$ cat src/rtl/usart_tx_fifo_if.sv
// usart_tx_fifo_if: byte-queue handshake between a producer/transmitter side and the TX FIFO
interface usart_tx_fifo_if #(parameter int DEPTH_LOG2 = 4);
   logic [7:0]          write_data;
   logic                write_strobe;
   logic                flush;
   logic                clear_overflow;
   logic [7:0]          tx_data;
   logic                tx_valid;
   logic                tx_ready;
   logic [DEPTH_LOG2:0] count;
   logic                empty;
   logic                full;
   logic                overflow;
   modport master (
      output write_data, write_strobe, flush, clear_overflow, tx_ready,
      input  tx_data, tx_valid, count, empty, full, overflow
   );
   modport slave (
      input  write_data, write_strobe, flush, clear_overflow, tx_ready,
      output tx_data, tx_valid, count, empty, full, overflow
   );
endinterface

$ cat src/rtl/usart_tx_fifo.sv
// usart_tx_fifo: byte FIFO feeding a USART transmitter, with sticky overflow and flush
module usart_tx_fifo #(
   parameter int DEPTH_LOG2 = 4
) (
   input logic            comm_clock,
   input logic            reset,
   usart_tx_fifo_if.slave bus
);
   localparam int DEPTH = 1 << DEPTH_LOG2;
   localparam logic [DEPTH_LOG2:0] DEPTH_CNT = (DEPTH_LOG2 + 1)'(DEPTH);
   logic [7:0]            mem [DEPTH];
   logic [DEPTH_LOG2-1:0] rd_ptr;
   logic [DEPTH_LOG2-1:0] wr_ptr;
   logic [DEPTH_LOG2:0]   cnt;
   logic                  ovf;
   logic                  pop;
   logic                  push;
   logic                  drop;
   // handshake decode; a pop frees a slot so a push into a full queue is still taken
   always_comb begin
      pop  = bus.tx_ready && cnt != '0;
      push = bus.write_strobe && (cnt != DEPTH_CNT || pop);
      drop = bus.write_strobe && cnt == DEPTH_CNT && !pop;
   end
   // storage array, deliberately not reset
   always_ff @(posedge comm_clock)
      if (push && !bus.flush) mem[wr_ptr] <= bus.write_data;
   // pointers, occupancy and sticky overflow; flush wins over push/pop, drop wins over clear
   always_ff @(posedge comm_clock or posedge reset)
      if (reset) begin
         rd_ptr <= '0;
         wr_ptr <= '0;
         cnt    <= '0;
         ovf    <= 1'b0;
      end else begin
         if (bus.flush) begin
            rd_ptr <= '0;
            wr_ptr <= '0;
            cnt    <= '0;
         end else begin
            if (pop) rd_ptr <= rd_ptr + DEPTH_LOG2'(1);
            if (push) wr_ptr <= wr_ptr + DEPTH_LOG2'(1);
            cnt <= cnt + (DEPTH_LOG2 + 1)'(push) - (DEPTH_LOG2 + 1)'(pop);
         end
         ovf <= drop || (ovf && !bus.clear_overflow);
      end
   // all outputs decode straight from registers
   always_comb begin
      bus.tx_data  = mem[rd_ptr];
      bus.tx_valid = cnt != '0;
      bus.count    = cnt;
      bus.empty    = cnt == '0;
      bus.full     = cnt == DEPTH_CNT;
      bus.overflow = ovf;
   end
endmodule

$ cat src/flat_wrapper.sv
// flat-port wrapper written by rule: the top's interface ports become plain ports
module usart_tx_fifo_flat 
#(
   parameter int DEPTH_LOG2 = 4
)
  (comm_clock, reset, bus_write_data, bus_write_strobe, bus_flush, bus_clear_overflow, bus_tx_ready, bus_tx_data, bus_tx_valid, bus_count, bus_empty, bus_full, bus_overflow);
  usart_tx_fifo_if #(.DEPTH_LOG2(DEPTH_LOG2)) bus_i ();
  input logic comm_clock;
  input logic reset;
  input wire logic [$bits(bus_i.write_data)-1:0] bus_write_data;
  input wire logic [$bits(bus_i.write_strobe)-1:0] bus_write_strobe;
  input wire logic [$bits(bus_i.flush)-1:0] bus_flush;
  input wire logic [$bits(bus_i.clear_overflow)-1:0] bus_clear_overflow;
  input wire logic [$bits(bus_i.tx_ready)-1:0] bus_tx_ready;
  output wire logic [$bits(bus_i.tx_data)-1:0] bus_tx_data;
  output wire logic [$bits(bus_i.tx_valid)-1:0] bus_tx_valid;
  output wire logic [$bits(bus_i.count)-1:0] bus_count;
  output wire logic [$bits(bus_i.empty)-1:0] bus_empty;
  output wire logic [$bits(bus_i.full)-1:0] bus_full;
  output wire logic [$bits(bus_i.overflow)-1:0] bus_overflow;
  assign bus_i.write_data = bus_write_data;
  assign bus_i.write_strobe = bus_write_strobe;
  assign bus_i.flush = bus_flush;
  assign bus_i.clear_overflow = bus_clear_overflow;
  assign bus_i.tx_ready = bus_tx_ready;
  assign bus_tx_data = bus_i.tx_data;
  assign bus_tx_valid = bus_i.tx_valid;
  assign bus_count = bus_i.count;
  assign bus_empty = bus_i.empty;
  assign bus_full = bus_i.full;
  assign bus_overflow = bus_i.overflow;
  usart_tx_fifo #(.DEPTH_LOG2(DEPTH_LOG2)) u_core (.comm_clock(comm_clock), .reset(reset), .bus(bus_i));
endmodule
$ cat config.mk
export PLATFORM = asap7
export DESIGN_NAME = usart_tx_fifo_flat
export DESIGN_NICKNAME = d
export VERILOG_FILES = /design/src/rtl/usart_tx_fifo_if.sv /design/src/rtl/usart_tx_fifo.sv /design/src/flat_wrapper.sv
export SDC_FILE = /design/constraint.sdc
export NUM_CORES = 1
export LEC_CHECK = 0
export CORE_AREA = 2 2 21.2 17.6
export CORNER = TC
export CTS_BUF_LIST = BUFx8_ASAP7_75t_R
export CTS_CLUSTER_DIAMETER = 15
export CTS_CLUSTER_SIZE = 20
export DETAILED_ROUTE_END_ITERATION = 12
export DIE_AREA = 0 0 23.2 19.6
export DONT_BUFFER_PORTS = 1
export GPL_ROUTABILITY_DRIVEN = 0
export SETUP_SLACK_MARGIN = 50.0
export SLEW_MARGIN = 20
export SYNTH_ARGS = -nofsm -noshare
export SYNTH_HDL_FRONTEND = slang
export SYNTH_SLANG_ARGS = --single-unit
$ cat constraint.sdc
# times in ps, capacitances in fF
create_clock -name comm_clock -period 350 [get_ports comm_clock]
set_input_delay 0 -clock comm_clock [delete_from_list [all_inputs] [get_ports comm_clock]]
set_output_delay 0 -clock comm_clock [all_outputs]
set_load 10 [all_outputs]
# After elaboration in Yosys (flattened, before gate mapping)
# Memories as Yosys holds them, arrays and structs flattened.
# Cells that the tools add are included.
[word_totals]
regBits = 14
ramBits = 128
word_cells = 33
n_memories = 1
[op_classes]
addsub = 4
eq_ne = 2
n_mux = 7
reduce_logical = 15
[mem_list]
columns = ["memory", "words", "width", "rd", "rd_clocked_by_memory_dff", "wr", "line", "source"]
rows = [
  ["u_core.mem", 16, 8, 1, 0, 1, "usart_tx_fifo.sv:11", "logic [7:0] mem [DEPTH];"],
]
[ops]
columns = ["cell", "n"]
rows = [
  ["$mux 4", 4],
  ["$add 4x1->4 const B", 2],
  ["$logic_and 1x1->1", 6],
  ["$add 5x1->5", 1],
  ["$eq 5x5->1 const B", 1],
  ["$logic_not 5->1", 1],
  ["$mux 5", 1],
  ["$ne 5x5->1 const B", 1],
  ["$reduce_bool 5->1", 1],
  ["$sub 5x1->5", 1],
  ["$reduce_bool 2->1", 2],
  ["$logic_not 1->1", 3],
  ["$logic_or 1x1->1", 2],
  ["$mux 1", 2],
]

# Logic depth before layout (Yosys ltp)
# Gate-level depths: netlist (run 1).
[logic_depth]
ltp_word = 7
depth_mapped = 9
mapped_depth_nobuf = 8

# Worst setup path after synthesis (run 1)
# Ideal clock, no wire load.
[synth_timing]
path_type = "reg2reg"
startpoint = "register u_core.cnt[3] (netlist: u_core.bus.count[3])"
endpoint = "register u_core.cnt[4] (netlist: u_core.bus.count[4])"
setup_time_ps = 18.8
arrival_time_ps = 351.5
setup_slack_ps = -20.3
stages_incl_launch_ff = 8
n_path_buf = 0
synth_period_minus_slack_ps = 370.3
cell_sequence = "DFFASRHQNx1 > AND5x1 > NOR2x1 > FAx1 > INVx1 > OR4x1 > AOI21x1 > OA21x2"
[synth_between]
elab_chain_len = 7
[synth_lines]
columns = ["element", "line", "source"]
rows = [
  ["start, declared", "usart_tx_fifo.sv:14", "logic [DEPTH_LOG2:0] cnt;"],
  ["start signal, assigned", "usart_tx_fifo.sv:43", "cnt <= cnt + (DEPTH_LOG2 + 1)'(push) - (DEPTH_LOG2 + 1)'(pop);"],
  ["$reduce_bool 5->1", "usart_tx_fifo.sv:21", "pop = bus.tx_ready && cnt != '0;"],
  ["$logic_and 1x1->1", "usart_tx_fifo.sv:21", ""],
  ["$logic_or 1x1->1", "usart_tx_fifo.sv:22", "push = bus.write_strobe && (cnt != DEPTH_CNT || pop);"],
  ["$logic_and 1x1->1", "usart_tx_fifo.sv:22", ""],
  ["$add 5x1->5", "usart_tx_fifo.sv:43", ""],
  ["$sub 5x1->5 *", "usart_tx_fifo.sv:43", ""],
  ["$mux 5 *", "usart_tx_fifo.sv:36", "if (bus.flush) begin"],
]
# Mark *: on every way between the ends. The rest lies on a longest branch, timed or not.
# A chain may end at the register's enable or synchronous reset.

# Final worst setup path (run 1)
[layout_timing]
startpoint = "register u_core.rd_ptr[0]"
endpoint = "output port bus_tx_data[5]"
[layout_between]
elab_chain_len = 1
[layout_lines]
columns = ["element", "line", "source"]
rows = [
  ["start, declared", "usart_tx_fifo.sv:12", "logic [DEPTH_LOG2-1:0] rd_ptr;"],
  ["start signal, assigned", "usart_tx_fifo.sv:41", "if (pop) rd_ptr <= rd_ptr + DEPTH_LOG2'(1);"],
  ["$mem_v2 16x8", "-", ""],
  ["end, declared", "flat_wrapper.sv:15", "output wire logic [$bits(bus_i.tx_data)-1:0] bus_tx_data;"],
]
# Every way passes these cells.

==> impl_metrics.yaml, run 1 <==
status:
  status: "complete, no violations"
layout:
  final-instance-count-excl-fill: 1045
  final_cell_mix: "INVx1 (136), AO21x1 (133), DFFHQNx1 (128)"
  final_nets: 933
  diodes: 0
  syn2layout_area_growth_pct: 16.3
  drive_gt1_share_pct: 27.0
  final_common_cell: "INVx1"
worst_setup_path:
  worstPathArrival_ps: 338
  endpoint_kind: "primary output"
  critPathKind: "flop to primary output"
  start_kind: "flop"
  cp_data_required_time_ps: 350
  cp_max_fo: 7
sta:
  setup_slack_ps: 11.5
  drv_slew: 0
  fin_crit_ps: 338
  rsz0062_at_grt: "true"
  whs_ps: 4.50
  post-route-period-util_pct: 96.7
  worstMarginPinSlew_ps: 103
  fmax_ghz: 2.95
  max_slew_margin_pct: 67.7
  hold_viol_final: 0
  finClkSkew_ps: 3.91
  setup_violations: 0
  setup_tns_ps: 0
hold_path:
  hp-class: "primary input to flop"
global_route:
  grt_pass1_wl_um: 3680
  grt_start_max_net_pins: 38
  track_usage_pct: 6.41
  grt_pass1_vias: 6471
  grt-ovfl-total: 0
drt:
  vias_per_cell: 7.37
  first_pass_iters: 4
  drt-wirelength-per-cell_um: 2.44
  wirelength_um: 2550
  vias: 7704
  drtIter0Drc: 230
  postRouteAntennaNets: 0
  post-route-drc-count: 0
job:
  cap_violations: 0
clock_tree:
  clock_tree.buffer_depth: 2
  cts_made_buffers: 17
  cts_tree: "done"
  root_buffer: "BUFx8"
  cts.sinks: 142
  htree_levels: 4
  clkTransAtPathRegs_ps: 17
  clk_latency_ps: 63
pwr:
  p_leak_nw: 114
  power.density_nw_per_um2: 14700
  finalPower_mw: 1.74
  peakVddDrop_v: 0.00364
logic_synthesis:
  synthCells: 839
  synth-seq-area-share_pct: 42.0
  synth.distinct_cells: 29
  ys_ff_latch: 142
  async_flop_share_pct: 9.86
  netlist_area_um2: 102
  synth_area_per_cell_um2: 0.121
  ys.flop_type: "DFFHQNx1"
  ys.warnings.count: 1
placement:
  place_ws_ps: 25.0
  dpl.cell_count: 943
  dp_hpwl_um: 1550
  port_buffers: 0
floorplan:
  dieWidth_um: 23.2
  num_rows: 57
  die-area_um2: 455
  num_io_pins: 31
  start_util_pct: 34.5
  core_um2: 294
  dieHeight_um: 19.6
-- cells in the mapped netlist (3+ instances only) --
cell type      n  area, µm²
INVx1        134       5.86
AO21x1       133       11.6
DFFHQNx1     128       37.3
AND3x1       120       10.5
NAND2x1       84       7.35
OA211x2       64       7.46
BUFx2         61       4.45
AOI21x1       25       2.92
DFFASRHQNx1   14       5.31
OR4x1         11       1.12
AND2x2         9      0.787
OR3x1          9      0.787
OA33x2         8       1.17
XNOR2x2        6      0.962
NOR2x1         5      0.437
AND4x1         4      0.408
AOI211x1       4      0.700
BUFx3          3      0.262
OA21x2         3      0.306
-- registers in the layout, indices dropped and copies added, names as in the netlist --
name                 count
u_core.bus.count         5
u_core.rd_ptr            4
u_core.wr_ptr            4
u_core.bus.overflow      1
u_core.mem             128
-- cell type report --
type                    instances  area (µm²)
clock buffers                  20        3.50
clock inverters                12       0.846
fillers                      1417         176
inverters                     134        5.86
multi-input cells             498        49.6
flip-flops and latches        142        42.6
well taps                     114        3.32
tie cells                      14       0.612
repair buffers                111        11.8
-- path summary, 6_finish.rpt --
kind,slack [ps],depth (start not counted),startpoint,to
setup / recovery,12,7,u_core.rd_ptr[0]$_DFFE_PP0P_,bus_tx_data[5]
hold / removal,4,3,bus_write_data[1],u_core.mem[3][1]$_DFFE_PP_
setup reg to reg,53,7,u_core.bus.count[3]$_DFF_PP0_,u_core.mem[6][3]$_DFFE_PP_
hold reg to reg,65,2,u_core.mem[14][1]$_DFFE_PP_,u_core.mem[14][1]$_DFFE_PP_
max in group asynchronous,315,6,reset,u_core.wr_ptr[0]$_DFFE_PP0P_
min in group asynchronous,12,6,reset,u_core.rd_ptr[2]$_DFFE_PP0P_
-- per-layer routing --
layer	up-vias	track usage (%)	routed length, µm
M5	0	1.11	26
M7	-	0	0
M1	2979	-	-
M4	33	2.04	292
M6	0	0	0
M3	485	10.8	1080
M2	4207	17.5	1150
-- metrics by stage --
step           utilization [%]  area (µm²)
2_1_floorplan                -         102
3_3_place_gp              35.8         105
3_5_place_dp              35.8         105
4_1_cts                   39.1         115
5_1_grt                   40.1         118
6_report                  40.1         118
-- critical path, stage by stage (launching register included) --
cell	delay [ps]
DFFASRHQNx1	67
BUFx3	28
BUFx6f	20
BUFx12f	19
OA211x2	40
OA33x2	45
AND3x4	29
BUFx12f	20
-- where the power goes --
part | internal [mW] | switching [mW]
clock | 0.205 | 0.189
sequential | 0.583 | 0.0459
combinational | 0.341 | 0.371
-- logic make-up after synthesis --
group	Yosys count	share of synthesized area (%)
xor gates and xnor gates	6	0.948
buffers and inverters	198	10.4
adders and majority gates	1	0.201
other	1	0.0431
and+or+nand+nor	249	21.9
AOI/OAI and AO/OA	242	24.5
DFF	142	42.0
-- what timing repair did --
item                                    in CTS  in global routing
pin swaps                                   12                 22
setup buffers                               12                 14
hold buffers                                37                  1
endpoints found under the setup margin     130                 87
resized for setup                           30                 22
hold endpoints to repair                   156                  4
cloned                                       1                  5
Note: power is estimated with default switching activity, not from simulation.
==> run 2, diff against run 1 <==
PLACE_DENSITY = 0.61   (was unset)
==> impl_metrics.yaml, run 2 (synthesis gave the netlist of run 1 again) <==
pwr:
  peakVddDrop_v: 0.00381
  power.density_nw_per_um2: 14500
  p_leak_nw: 109
  finalPower_mw: 1.67
clock_tree:
  root_buffer: "BUFx8"
  clkTransAtPathRegs_ps: 18
  cts.sinks: 142
  clock_tree.buffer_depth: 2
  clk_latency_ps: 64
  cts_made_buffers: 17
  htree_levels: 4
  cts_tree: "done"
floorplan:
  num_rows: 57
  start_util_pct: 34.5
  die-area_um2: 455
  dieWidth_um: 23.2
  dieHeight_um: 19.6
  core_um2: 294
  num_io_pins: 31
global_route:
  grt_start_max_net_pins: 38
  grt-ovfl-total: 0
  grt_pass1_wl_um: 3680
  grt_pass1_vias: 6581
  track_usage_pct: 6.47
sta:
  post-route-period-util_pct: 96.2
  finClkSkew_ps: 3.99
  hold_viol_final: 0
  setup_violations: 0
  setup_tns_ps: 0
  setup_slack_ps: 13.3
  rsz0062_at_grt: "true"
  worstMarginPinSlew_ps: 124
  drv_slew: 0
  fmax_ghz: 2.97
  max_slew_margin_pct: 61.3
  whs_ps: 3.73
  fin_crit_ps: 337
hold_path:
  min_to: "u_core.mem[1][5]$_DFFE_PP_"
  min_delay_path_depth: 3
  hp-class: "primary input to flop"
  min_from: "bus_write_strobe"
layout:
  top_register: "u_core.mem"
  final_cell_mix: "INVx1 (138), AO21x1 (133), DFFHQNx1 (128)"
  final-instance-count-excl-fill: 1028
  drive_gt1_share_pct: 24.5
  fin_area_um2: 115
  final_common_cell: "INVx1"
  final_util_pct: 39.1
  largest_reg_flops: 128
  diodes: 0
  final_nets: 916
  syn2layout_area_growth_pct: 13.4
placement:
  dpl.cell_count: 947
  dp_hpwl_um: 1570
  place_ws_ps: 29.5
  placed_cell_area_um2: 106
  port_buffers: 0
worst_setup_path:
  worstPathArrival_ps: 337
  cp_max_fo: 25
  r2r_cells: 5
  cp_data_required_time_ps: 350
  path_cells: "BUFx6f -> BUFx10 -> OA211x2 -> OA33x2 -> AND3x1 -> BUFx6f"
  crit_buf_inv: 3
  r2r-end: "u_core.mem[10][4]$_DFFE_PP_"
  worst-r2r-setup-slack_ps: 50
  critPathKind: "flop to primary output"
  endpoint_kind: "primary output"
  crit_path_frequent_cell: "BUFx6f"
  regToRegStartpoint: "u_core.bus.count[1]$_DFF_PP0_"
  start_kind: "flop"
  cp_top_family: "compound AO/OA/AOI/OAI gates"
  max_stage_delay_ps: 67
  critPathSlowestCell: "DFFASRHQNx1"
drt:
  postRouteAntennaNets: 0
  vias_per_cell: 7.40
  drtIter0Drc: 248
  drt-wirelength-per-cell_um: 2.40
  wirelength_um: 2470
  post-route-drc-count: 0
  vias: 7603
  first_pass_iters: 4
job:
  cap_violations: 0
status:
  status: "complete, no violations"
==> run 2: changes by cell type in the layout (fill, tap and decap cells not counted), moves of 3 or more <==
cell	previous run	this run
BUFx3	44	28
NAND2x1	73	82
NAND2x2	11	2
BUFx6f	14	20
BUFx12f	7	3
AND3x2	1	4
AND3x4	3	0
==> run 2: layout make-up <==
type	count	area, µm²
clock buffer	19	3.32
clock inverter	13	0.919
fill	1406	179
inverter	134	5.86
multi-input combinational	498	48.7
sequential	142	42.6
tap	114	3.32
tie	14	0.612
timing repair buffer	94	9.71
==> run 2: how the worst max path moves through the flow <==
stage                     cells after the start  slack [ps]                          start                       endpoint
after floorplan                               8          19  u_core.bus.count[0]$_DFF_PP0_  u_core.bus.count[4]$_DFF_PP0_
after global placement                        6          33  u_core.bus.count[0]$_DFF_PP0_     u_core.mem[1][1]$_DFFE_PP_
after detailed placement                      6          29  u_core.bus.count[0]$_DFF_PP0_     u_core.mem[1][1]$_DFFE_PP_
after CTS                                     7          13   u_core.rd_ptr[1]$_DFFE_PP0P_                 bus_tx_data[3]
after global routing                          7           3   u_core.rd_ptr[1]$_DFFE_PP0P_                 bus_tx_data[0]
final                                         6          13   u_core.rd_ptr[0]$_DFFE_PP0P_                 bus_tx_data[7]
==> run 2: timing repair <==
action	CTS	global route
pin swaps	4	2
hold buffers	36	1
gates cloned	2	0
setup buffers	10	0
gates resized for setup	15	11
hold endpoints to repair	156	5
endpoints found under the setup margin	125	107
==> run 2: power breakdown <==
group	internal, mW	switching, mW
Sequential	0.583	0.0454
Combinational	0.298	0.357
Clock	0.197	0.189
Total	1.08	0.591
==> run 2: routing by layer <==
metal,global-route usage (%),vias up,wire [µm]
M2,16.8,4211,1080
M5,1.15,2,33
M3,11.9,417,1120
M1,-,2945,-
M6,0,0,0
M4,1.79,28,230
M7,0,-,0
==> run 2: worst register-to-register path: stages (launching register included) <==
cell and delay, ps:
DFFASRHQNx1 69, AND4x2 56, AOI211x1 32, BUFx6f 29, NAND2x1 67, OA21x2 34
